[config.mk]
export PLATFORM = ihp-sg13g2
export DESIGN_NAME = bus_xfer_sequencer
export DESIGN_NICKNAME = d
export VERILOG_FILES = /design/src/rtl/bus_codes_pkg.sv /design/src/rtl/xfer_cmd_fifo.sv /design/src/rtl/bus_xfer_sequencer.sv
export SDC_FILE = /design/constraint.sdc
export NUM_CORES = 1
export LEC_CHECK = 0
export ABC_AREA = 0
export BUFFER_PORTS_ARGS = -buffer_cell sg13g2_buf_2
export CAP_MARGIN = 25
export CORE_MARGIN = 17
export CORE_UTILIZATION = 50
export CTS_CLUSTER_DIAMETER = 40
export CTS_CLUSTER_SIZE = 5
export DETAILED_ROUTE_END_ITERATION = 10
export PLACE_DENSITY_LB_ADDON = 0.2
export SLEW_MARGIN = 15
export SYNTH_ARGS = -nofsm -noshare
export SYNTH_HDL_FRONTEND = slang
export SYNTH_HIERARCHICAL = 1
export SYNTH_SLANG_ARGS = --single-unit
[constraint.sdc]
create_clock -name clock -period 2.98 [get_ports clock]
set_input_delay 0.298 -clock clock [delete_from_list [all_inputs] [get_ports clock]]
set_output_delay 0.298 -clock clock [all_outputs]
set_load 0.03 [all_outputs]
[src/rtl/bus_codes_pkg.sv]
// Source/destination register codes shared by the bus mux, control unit and
// transfer sequencer.
package bus_codes_pkg;

   localparam int unsigned CODE_W = 5;
   localparam int unsigned NSEL   = 24;

   localparam logic [CODE_W-1:0] SRC_R0     = 5'd0;
   localparam logic [CODE_W-1:0] SRC_R15    = 5'd15;
   localparam logic [CODE_W-1:0] SRC_HI     = 5'd16;
   localparam logic [CODE_W-1:0] SRC_LO     = 5'd17;
   localparam logic [CODE_W-1:0] SRC_ZHI    = 5'd18;
   localparam logic [CODE_W-1:0] SRC_ZLO    = 5'd19;
   localparam logic [CODE_W-1:0] SRC_PC     = 5'd20;
   localparam logic [CODE_W-1:0] SRC_MDR    = 5'd21;
   localparam logic [CODE_W-1:0] SRC_INPORT = 5'd22;
   localparam logic [CODE_W-1:0] SRC_C      = 5'd23;

   localparam logic [CODE_W-1:0] DST_R0      = 5'd0;
   localparam logic [CODE_W-1:0] DST_R15     = 5'd15;
   localparam logic [CODE_W-1:0] DST_HI      = 5'd16;
   localparam logic [CODE_W-1:0] DST_LO      = 5'd17;
   localparam logic [CODE_W-1:0] DST_PC      = 5'd18;
   localparam logic [CODE_W-1:0] DST_MDR     = 5'd19;
   localparam logic [CODE_W-1:0] DST_MAR     = 5'd20;
   localparam logic [CODE_W-1:0] DST_Y       = 5'd21;
   localparam logic [CODE_W-1:0] DST_IR      = 5'd22;
   localparam logic [CODE_W-1:0] DST_OUTPORT = 5'd23;

   typedef struct packed {
      logic [CODE_W-1:0] src;
      logic [CODE_W-1:0] dst;
   } xfer_cmd_t;

   localparam int unsigned CMD_W = $bits(xfer_cmd_t);

   function automatic logic code_legal(input logic [CODE_W-1:0] code, input int unsigned nsel);
      return {1'b0, code} < (CODE_W+1)'(nsel);
   endfunction

endpackage

[src/rtl/xfer_cmd_fifo.sv]
// Small synchronous command FIFO; push is ignored when full, pop when empty.
module xfer_cmd_fifo #(
   parameter int unsigned DEPTH = 4,
   parameter int unsigned WIDTH = 10
) (
   input  logic             clock,
   input  logic             clear,
   input  logic             push,
   input  logic             pop,
   input  logic [WIDTH-1:0] wr_data,
   output logic [WIDTH-1:0] rd_data,
   output logic             full,
   output logic             empty
);

   localparam int unsigned AW = $clog2(DEPTH);

   logic [WIDTH-1:0] mem [DEPTH];
   logic [AW-1:0]    wr_ptr;
   logic [AW-1:0]    rd_ptr;
   logic [AW:0]      count;
   logic             do_push;
   logic             do_pop;

   assign full    = (count == (AW+1)'(DEPTH));
   assign empty   = (count == '0);
   assign do_push = push & ~full;
   assign do_pop  = pop & ~empty;
   assign rd_data = mem[rd_ptr];

   always_ff @(posedge clock) begin
      if (do_push) mem[wr_ptr] <= wr_data;
   end

   // Pointers wrap naturally because DEPTH is a power of two.
   always_ff @(posedge clock or negedge clear) begin
      if (!clear) begin
         wr_ptr <= '0;
         rd_ptr <= '0;
         count  <= '0;
      end else begin
         if (do_push) wr_ptr <= wr_ptr + 1'b1;
         if (do_pop)  rd_ptr <= rd_ptr + 1'b1;
         case ({do_push, do_pop})
            2'b10:   count <= count + 1'b1;
            2'b01:   count <= count - 1'b1;
            default: count <= count;
         endcase
      end
   end

endmodule

[src/rtl/bus_xfer_sequencer.sv]
// Issues one queued register transfer per cycle as registered one-hot
// source Out / destination In strobes.
module bus_xfer_sequencer
   import bus_codes_pkg::*;
#(
   parameter int unsigned DEPTH = 4,
   parameter int unsigned NSEL  = bus_codes_pkg::NSEL,
   parameter int unsigned CNT_W = 16
) (
   input  logic              clock,
   input  logic              clear,
   input  logic              cmd_valid,
   output logic              cmd_ready,
   input  logic [CODE_W-1:0] cmd_src,
   input  logic [CODE_W-1:0] cmd_dst,
   input  logic              stall,
   output logic [NSEL-1:0]   src_out,
   output logic [NSEL-1:0]   dst_in,
   output logic              busy,
   output logic              err_illegal,
   output logic [CNT_W-1:0]  xfer_count
);

   localparam logic [NSEL-1:0] ONE = {{(NSEL-1){1'b0}}, 1'b1};

   xfer_cmd_t wr_cmd;
   xfer_cmd_t head;
   logic      full;
   logic      empty;
   logic      legal;
   logic      handshake;
   logic      push;
   logic      pop;

   assign wr_cmd    = '{src: cmd_src, dst: cmd_dst};
   assign legal     = code_legal(cmd_src, NSEL) & code_legal(cmd_dst, NSEL);
   assign cmd_ready = ~full;
   assign handshake = cmd_valid & cmd_ready;
   assign push      = handshake & legal;
   assign pop       = ~stall & ~empty;
   assign busy      = ~empty | (|src_out);

   xfer_cmd_fifo #(
      .DEPTH (DEPTH),
      .WIDTH (CMD_W)
   ) u_fifo (
      .clock   (clock),
      .clear   (clear),
      .push    (push),
      .pop     (pop),
      .wr_data (wr_cmd),
      .rd_data (head),
      .full    (full),
      .empty   (empty)
   );

   // Strobes are live for exactly the cycle after the pop edge.
   always_ff @(posedge clock or negedge clear) begin
      if (!clear) begin
         src_out     <= '0;
         dst_in      <= '0;
         err_illegal <= 1'b0;
         xfer_count  <= '0;
      end else begin
         if (handshake && !legal) err_illegal <= 1'b1;
         if (pop) begin
            src_out    <= ONE << head.src;
            dst_in     <= ONE << head.dst;
            xfer_count <= xfer_count + 1'b1;
         end else begin
            src_out <= '0;
            dst_in  <= '0;
         end
      end
   end

endmodule
==> results of run 1 <==
==> sequential cells by signal (all words and copies together) (netlist names) <==
| register | count |
|---|---|
| src_out | 24 |
| u_fifo/count | 3 |
| xfer_count | 16 |
| u_fifo/wr_ptr | 2 |
| err_illegal | 1 |
| u_fifo/mem | 40 |
| dst_in | 24 |
| u_fifo/rd_ptr | 2 |
==> cells in the mapped netlist (4+ instances only) <==
cell | instances | area (um2)
nand4_1 | 8 | 87.09
nor2b_1 | 5 | 45.36
and4_1 | 4 | 58.06
dfrbpq_1 | 112 | 5487
inv_1 | 6 | 32.66
nor2_1 | 57 | 413.7
nand2b_1 | 9 | 81.65
nand3_1 | 12 | 108.9
buf_8 | 5 | 117.9
buf_1 | 5 | 36.29
xnor2_1 | 17 | 246.8
mux2_1 | 41 | 743.9
nor3_1 | 4 | 36.29
nand3b_1 | 4 | 50.80
mux4_1 | 10 | 381.0
nor4_1 | 5 | 54.43
nand2_1 | 13 | 94.35
==> stage by stage <==
step	setup slack (ns)	std cells	cell area, um2	util (%)
floorplan	1.583	382	8689	-
global placement	1.268	470	9344	58.02
detailed placement	1.251	470	9344	58.02
CTS	1.000	487	9736	60.45
global route	0.7994	487	9736	60.45
finish	1.046	487	9736	60.45
==> logic make-up (layout without fill, tap and decap cells) <==
kind of cell / count (synthesis) / after routing / synth area share [%]
buffers and inverters: 19 / 124 / 3.043
AND/OR/NAND/NOR: 131 / 131 / 13.66
flip-flops: 112 / 112 / 65.27
multiplexers: 51 / 51 / 13.38
AO/OA/AOI/OAI: 9 / 9 / 1.100
XOR/XNOR: 20 / 20 / 3.454
other: 1 / 40 / 0.08634
==> power groups by stage <==
stage	registers, mW	clock network, mW	logic (mW)
4_1_cts	2.82	0.759	1.24
6_report	2.81	0.739	1.23
3_5_place_dp	2.84	0	1.23
5_1_grt	2.86	0.818	1.35
3_3_place_gp	2.84	0	1.21
2_1_floorplan	2.89	0	0.871
==> worst max path at each step <==
stage	slack [ns]	to	start	cells after the start
6_report	1.05	busy	u_fifo/count[0]	7
5_1_grt	0.80	busy	u_fifo/count[0]	7
4_1_cts	1.00	busy	u_fifo/count[0]	7
3_5_place_dp	1.25	u_fifo/mem[1][5]	cmd_src[3]	9
3_3_place_gp	1.27	u_fifo/mem[1][0]	cmd_src[3]	9
2_1_floorplan	1.58	busy	u_fifo/count[1]	6
==> layer usage <==
metal	track usage [%]	routed length [um]
Metal3	10.94	5828
Metal5	0	0
Metal2	17.81	7235
Metal4	0	98
==> final cells by class <==
| class | count | area, um2 | share of cell area [%] |
|---|---|---|---|
| Timing Repair Buffer | 101 | 878.2 | 9.020 |
| Inverter | 6 | 32.66 | 0.3354 |
| Sequential cell | 112 | 5487 | 56.35 |
| Tie cell | 40 | 290.3 | 2.982 |
| Clock buffer | 17 | 391.9 | 4.025 |
| Multi-Input combinational cell | 211 | 2656 | 27.28 |
==> worst max-delay path: stages (launching register included) <==
cell	delay, ns
dfrbpq_1	0.19
buf_1	0.14
nor3_1	0.25
inv_1	0.08
nor4_1	0.19
and4_1	0.21
nand4_1	0.10
buf_2	0.14
==> results.yml, run 1 <==
status:
  status: "finished, violations left"
  violations: "max-fanout violations"
timing:
  worst_pin_slew_ns: 0.4233
  skew_ns: 0.005318
  period_share_pct: 64.89
  hold_viol_final: 0
  finalSetupViolCount: 0
  setup_tns_ns: 0
  maxSlewViolCount: 0
  rsz0062_at_grt: "false"
  relSlewSlack_pct: 83.12
  max_clock_freq_mhz: 517.2
  worst_hold_slack_ns: 0.1830
  finalCriticalPeriod_ns: 1.934
  drv_fanout: 1
detailed_routing:
  ant_nets: 0
  drc: 0
  vias: 2785
  wl_per_cell_um: 27.03
  finalWirelength_um: 13160
  drt_iter0_drc: 138
  via_per_inst: 5.719
  drt-pass1-iter-count: 4
floorplanning:
  tap_cells: 0
  die_width_um: 163.7
  boundaryPins: 81
  die_height_um: 163.7
  dieArea_um2: 26780
  initial_core_util_pct: 52.19
  core_area_um2: 16110
  fp-row-count: 33
yosys:
  synth_seq_cells: 112
  ys_seq_area_share_pct: 65.27
  syn_area_um2: 8406
  ys_warn_count: 4
  syn_inst: 343
  ys_types: 34
  synth_top_flop_cell: "dfrbpq_1"
  avgSynthCellArea_um2: 24.51
layout:
  final_nets: 503
  layout.cells.most_common: "dfrbpq_1"
  n_fill_cell: 792
  drive_gt1_share_pct: 21.15
  final_cell_mix: "dfrbpq_1, buf_2, nor2_1, mux2_1, tiehi"
  insertedDiodeCount: 0
  area_delta_synth_final_pct: 15.82
worst_setup_path:
  criticalPathCategory: "register to primary output"
  endpoint_kind: "primary output"
  regToRegEndpoint: "dst_in[20]"
  cp.required_ns: 2.68
  r2r_slack_ns: 1.34
  r2r_start: "u_fifo/rd_ptr[0]"
  r2r_cells: 5
  start_kind: "register"
  cp_max_fo: 8
  cp.arrival_ns: 1.64
pwr:
  swShare_pct: 24.60
  power_leakage_nw: 456.8
  power_mw: 4.778
  power_frac_comb_pct: 25.6
  p_sw_mw: 1.175
  power.share.clock_pct: 15.5
  power_density_nw_per_um2: 490.8
  ir_drop_mv: 9.531
  internal-power_mw: 3.603
  p_seq_share_pct: 58.9
hold_path:
  min_delay_worst_endpoint: "u_fifo/mem[3][5]"
  min_path_type: "input pin to register"
  min_path_cells: 2
  hp-start: "cmd_src[0]"
clock_network:
  cts.sinks: 112
  cts_hold_buf: 0
  cts_resized: 0
  cts_tree: "done"
  cts_inserted_buffers: 17
  cts_htree_levels: 4
  postCtsSetupRepairBufs: 0
  clk_path_buf_depth: 2
  cts_root_buf: "buf_4"
  worstSkewPairLatency_ns: 0.34
  clkTransAtPathRegs_ns: 0.04
grt:
  grt_pass1_vias: 3122
  grt_usage_pct: 7.001
  antenna_found_initial: 0
  grt_pass1_wl_um: 21140
  grt_max_degree: 17
  grt_overflow: 0
placed_design:
  port_buffers: 80
  place.gp.congestion: 0.4655
  dp_hpwl_um: 10250
run:
  max_cap_violations: 0
(Power assumes the default switching activity.)
==> inputs of run 2 (changes only) <==
Clock period 2.98 ns to 1.6 ns, I/O delays scaled along.
==> run 2 against run 1 <==
  * The flow still finishes with violations (max-fanout violations)
  * Register-to-register slack worse by 1.2 ns
  * Via count up 1.2%
  * Count of clock-buffer cells in the layout did not move
  * First-iteration DRC count decreased by 12%
  * Flip-flop and latch count is the same
  * Clock skew barely moved
  * Sequential power up 88%
  * Setup slack worse by 0.91 ns
  * Final cell count grew 1.8%
  * Hold slack got worse by 0.15 ns
  * Utilization is 0.95 points higher
  * Critical path type is now register to register
==> results.yml, run 2 (synthesis gave the netlist of run 1 again) <==
worst_setup_path:
  cp.depth: 10
  regToRegEndpoint: "u_fifo/count[0]"
  start_kind: "register"
  r2r_start: "u_fifo/count[0]"
  worst-path-buf-inv: 5
  path_delay_family: "buffers and inverters"
  cpPeakStageDelay_ns: 0.20
  crit_top_cell: "buf_1"
  criticalPathCategory: "register to register"
  crit_chain: "buf_8 -> nor3_2 -> buf_1 -> buf_1 -> or2_1 -> inv_1 -> buf_1 -> nand2b_1 -> nor2b_1 -> a21o_1"
  r2r_slack_ns: 0.13
  cp_max_fo: 8
  cp.arrival_ns: 1.68
  cp_slowest_cell: "dfrbpq_2"
  endpoint_kind: "register"
  cp.required_ns: 1.82
  r2r_cells: 10
floorplanning:
  fp-row-count: 33
  die_width_um: 163.7
  boundaryPins: 81
  core_area_um2: 16110
  dieArea_um2: 26780
  tap_cells: 0
  die_height_um: 163.7
  initial_core_util_pct: 52.19
clock_network:
  clk_path_buf_depth: 2
  cts.sinks: 112
  cts_tree: "done"
  cts_root_buf: "buf_4"
  cts_hold_buf: 0
  worstSkewPairLatency_ns: 0.34
  cts_htree_levels: 4
  clkTransAtPathRegs_ns: 0.04
  cts_inserted_buffers: 17
pwr:
  power_leakage_nw: 453.5
  ir_drop_mv: 8.130
  power_mw: 8.995
  power_density_nw_per_um2: 909.6
layout:
  insertedDiodeCount: 0
  regMostFlops: "u_fifo/mem"
  n_fill_cell: 774
  largest_reg_flops: 40
  final_nets: 512
  drive_gt1_share_pct: 23.19
  area_delta_synth_final_pct: 17.63
  top_regs: "u_fifo/mem: 40 flops, dst_in: 24 flops, src_out: 24 flops"
  final_cell_mix: "dfrbpq_1, buf_2, nor2_1, mux2_1, tiehi"
  finalNonFillerCells: 496
  design_area_um2: 9888
  utilization_pct: 61.39
  layout.cells.most_common: "dfrbpq_1"
detailed_routing:
  wl_metal3_um: 6001
  vias: 2819
  drc: 0
  wl_per_cell_um: 27.29
  via_per_inst: 5.683
  ant_nets: 0
  wl_metal4_um: 76
  metal2_length_um: 7459
  finalWirelength_um: 13540
  drt_iter0_drc: 121
  drt-pass1-iter-count: 4
timing:
  maxSlewViolCount: 0
  worst_pin_slew_ns: 0.3132
  period_share_pct: 91.58
  worst_hold_slack_ns: 0.03630
  setup_tns_ns: 0
  finalSetupViolCount: 0
  finalCriticalPeriod_ns: 1.465
  setup_slack_ns: 0.1347
  max_clock_freq_mhz: 682.5
  relSlewSlack_pct: 87.51
  skew_ns: 0.005528
  hold_viol_final: 0
  drv_fanout: 1
placed_design:
  place_area_um2: 9437
  dp.cells: 477
  dp_hpwl_um: 10500
  place.gp.congestion: 0.4660
  pre_cts_ws_ns: 0.1314
  port_buffers: 80
status:
  status: "finished, violations left"
  violations: "max-fanout violations"
grt:
  grt_pass1_wl_um: 21670
  grt_max_degree: 17
  grt_pass1_vias: 3100
  antenna_found_initial: 0
  grt_usage_pct: 7.278
  grt_overflow: 0
run:
  max_cap_violations: 0
hold_path:
  min_path_type: "input pin to asynchronous set/reset pin"
[run 2: what timing repair did]
item | 4_1_cts | 5_1_grt
setup buffers | 1 | 1
pin swaps | 1 | 4
resized for setup | 3 | 6
setup endpoints to repair | 1 | 4
[run 2: cell type report]
cell class	count	area, um2	area share [%]
Inverter	6	34.47	0.3486
Timing Repair Buffer	110	1009	10.20
Clock buffer	17	391.9	3.963
Multi-Input combinational cell	211	2674	27.05
Sequential cell	112	5489	55.50
Tie cell	40	290.3	2.936
[run 2: worst register-to-register path: stages, from the launching register on]
cell and delay [ns]:
dfrbpq_2 0.20, buf_8 0.09, nor3_2 0.11, buf_1 0.09, buf_1 0.08, or2_1 0.20
inv_1 0.15, buf_1 0.13, nand2b_1 0.07, nor2b_1 0.11, a21o_1 0.12
[run 2: routing by layer]
| metal | global-route usage (%) | vias up | part of all wire (%) |
|---|---|---|---|
| Metal5 | 0 | - | 0 |
| Metal3 | 11.33 | 13 | 44 |
| Metal1 | - | 1556 | - |
| Metal2 | 18.58 | 1250 | 55 |
| Metal4 | 0 | 0 | 0.56 |
[run 2: how the worst max path moves through the flow]
stage / startpoint / to
6_report: u_fifo/count[0] / u_fifo/count[0]
3_3_place_gp: u_fifo/count[0] / u_fifo/count[0]
5_1_grt: u_fifo/count[1] / src_out[10]
3_5_place_dp: u_fifo/count[0] / u_fifo/count[0]
4_1_cts: u_fifo/count[0] / busy
2_1_floorplan: u_fifo/count[1] / u_fifo/count[0]
[run 2: power breakdown]
part / internal, mW / switching [mW]
clock: 0.755 / 0.615
combinational: 1.13 / 1.22
sequential: 4.90 / 0.371
total: 6.78 / 2.21
==> inputs of run 3 (changes only) <==
Settings changed: CORE_MARGIN 17 to 25.
==> run 3 against run 2 <==
  * The run still ends with max-fanout violations unresolved
  * Maximum frequency is 0.88% lower
  * Critical endpoint is now busy
  * Largest cell class unchanged
  * Critical path type is now register to primary output
  * Total power is 0.18% lower
  * Count of clock-buffer cells in the layout stayed put
  * Critical path depth is 3 lower
  * Global-route usage is 1.1 points lower
  * Hold slack better by 0.0019 ns
  * Combinational power hardly changed
  * Clock power hardly changed
  * Sequential share of layout area is 0.061 points lower
  * Clock skew is 0.0017 ns higher
==> results.yml, run 3 (synthesis gave the netlist of run 1 again) <==
timing:
  skew_ns: 0.007254
  period_share_pct: 92.39
  maxSlewViolCount: 0
  rsz0062_at_grt: "false"
  setup_tns_ns: 0
  finalCriticalPeriod_ns: 1.478
  relSlewSlack_pct: 88.10
  hold_viol_final: 0
  finalSetupViolCount: 0
  max_clock_freq_mhz: 676.5
  worst_pin_slew_ns: 0.2985
  drv_fanout: 1
grt:
  grt_max_degree: 17
  grt_pass1_wl_um: 21920
  grt_pass1_vias: 3091
  antenna_found_initial: 0
  grt_overflow: 0
  grt_usage_pct: 6.150
worst_setup_path:
  cp_max_fo: 8
  cp.required_ns: 1.44
  start_kind: "register"
  cp-startpoint: "u_fifo/count[1]"
  endpoint_kind: "primary output"
  r2r_start: "u_fifo/count[1]"
  criticalPathCategory: "register to primary output"
  cp.arrival_ns: 1.32
detailed_routing:
  drt_iter0_drc: 146
  drt-pass1-iter-count: 4
  wl_per_cell_um: 28.43
  vias: 2899
  metal2_length_um: 7782
  wl_metal4_um: 198
  finalWirelength_um: 14270
  ant_nets: 0
  via_per_inst: 5.775
  wl_metal3_um: 6293
  drc: 0
placed_design:
  place_area_um2: 9426
  place.gp.congestion: 0.5197
  dp_hpwl_um: 11240
  port_buffers: 80
clock_network:
  clk_path_buf_depth: 2
  cts_root_buf: "buf_4"
  cts_tree: "done"
  cts_inserted_buffers: 17
  clkTransAtPathRegs_ns: 0.04
  cts_htree_levels: 4
  worstSkewPairLatency_ns: 0.34
  cts.sinks: 112
  cts_hold_buf: 0
floorplanning:
  boundaryPins: 81
  initial_core_util_pct: 52.19
  core_area_um2: 16110
  tap_cells: 0
  fp-row-count: 33
  dieArea_um2: 32280
  die_height_um: 179.7
  die_width_um: 179.7
layout:
  largest_reg_flops: 40
  final_nets: 518
  top_regs: "u_fifo/mem: 40 flops, dst_in: 24 flops, src_out: 24 flops"
  seqCellArea_um2: 5489
  layout.cells.most_common: "dfrbpq_1"
  area_delta_synth_final_pct: 17.76
  drive_gt1_share_pct: 22.11
  n_fill_cell: 788
  design_area_um2: 9899
  multiInputGateArea_um2: 2674
  final_cell_mix: "dfrbpq_1, buf_2, nor2_1, mux2_1, tiehi"
  regMostFlops: "u_fifo/mem"
  insertedDiodeCount: 0
pwr:
  power_mw: 8.978
  power_leakage_nw: 448.6
  power_density_nw_per_um2: 906.9
  ir_drop_mv: 10.24
hold_path:
  hp-start: "cmd_dst[0]"
  min_path_type: "input pin to register"
status:
  status: "finished, violations left"
  violations: "max-fanout violations"
run:
  max_cap_violations: 0
[run 3: cell count changes in the layout (fill, tap and decap cells not counted), sizes merged]
cell and change:
buf +6
[run 3: where the power goes]
part           internal, mW  switching, mW  total, mW
clock                 0.755          0.606       1.36
combinational          1.10           1.23       2.33
sequential             4.90          0.384       5.28
total                  6.75           2.22       8.98
[run 3: area by class of cell]
cell class	count	share of cell area, %
Multi-Input combinational cell	211	27.02
Timing Repair Buffer	116	10.32
Tie cell	40	2.933
Inverter	6	0.3299
Clock buffer	17	3.959
Sequential cell	112	55.44
[run 3: path summary, 6_finish.rpt]
| check | to | slack (ns) | depth (start not counted) |
|---|---|---|---|
| setup reg to reg | u_fifo/count[2] | 0.17 | 8 |
| hold reg to reg | xfer_count[15] | 0.28 | 1 |
| setup / recovery | busy | 0.12 | 7 |
| min in group asynchronous | src_out[20] | 0.19 | 2 |
| hold / removal | u_fifo/mem[1][0] | 0.04 | 2 |
| max in group asynchronous | dst_in[0] | 1.08 | 3 |
[run 3: metrics by stage]
stage                     hold slack (ns)  utilization (%)  cells  setup slack, ns
after detailed placement           0.2721            58.52    479           0.1175
final                             0.03823            61.46    502           0.1218
after floorplan                    0.2570                -    382           0.2138
after global routing              0.01562            61.46    502          0.01119
after CTS                         0.02457            61.14    497         0.003070
after global placement             0.2711            58.52    479           0.1916
[run 3: repair_timing]
item                                    4_1_cts  5_1_grt
gates resized for setup                       4        4
setup buffers                                 1        5
endpoints found under the setup margin        1       10
pin swaps                                     1        3
[run 3: routing by layer]
layer	vias up	part of all wire, %	track usage (%)
Metal2	1290	55	15.35
Metal3	43	44	9.711
Metal5	-	0	0
Metal4	0	1.4	0.1837
Metal1	1566	-	-
[run 3: worst max-delay path, cell delays in order (launching register included)]
cell,delay (ns)
dfrbpq_1,0.19
buf_4,0.10
nor3_2,0.10
inv_1,0.06
nor4_2,0.11
and4_1,0.18
nand4_1,0.10
buf_2,0.14
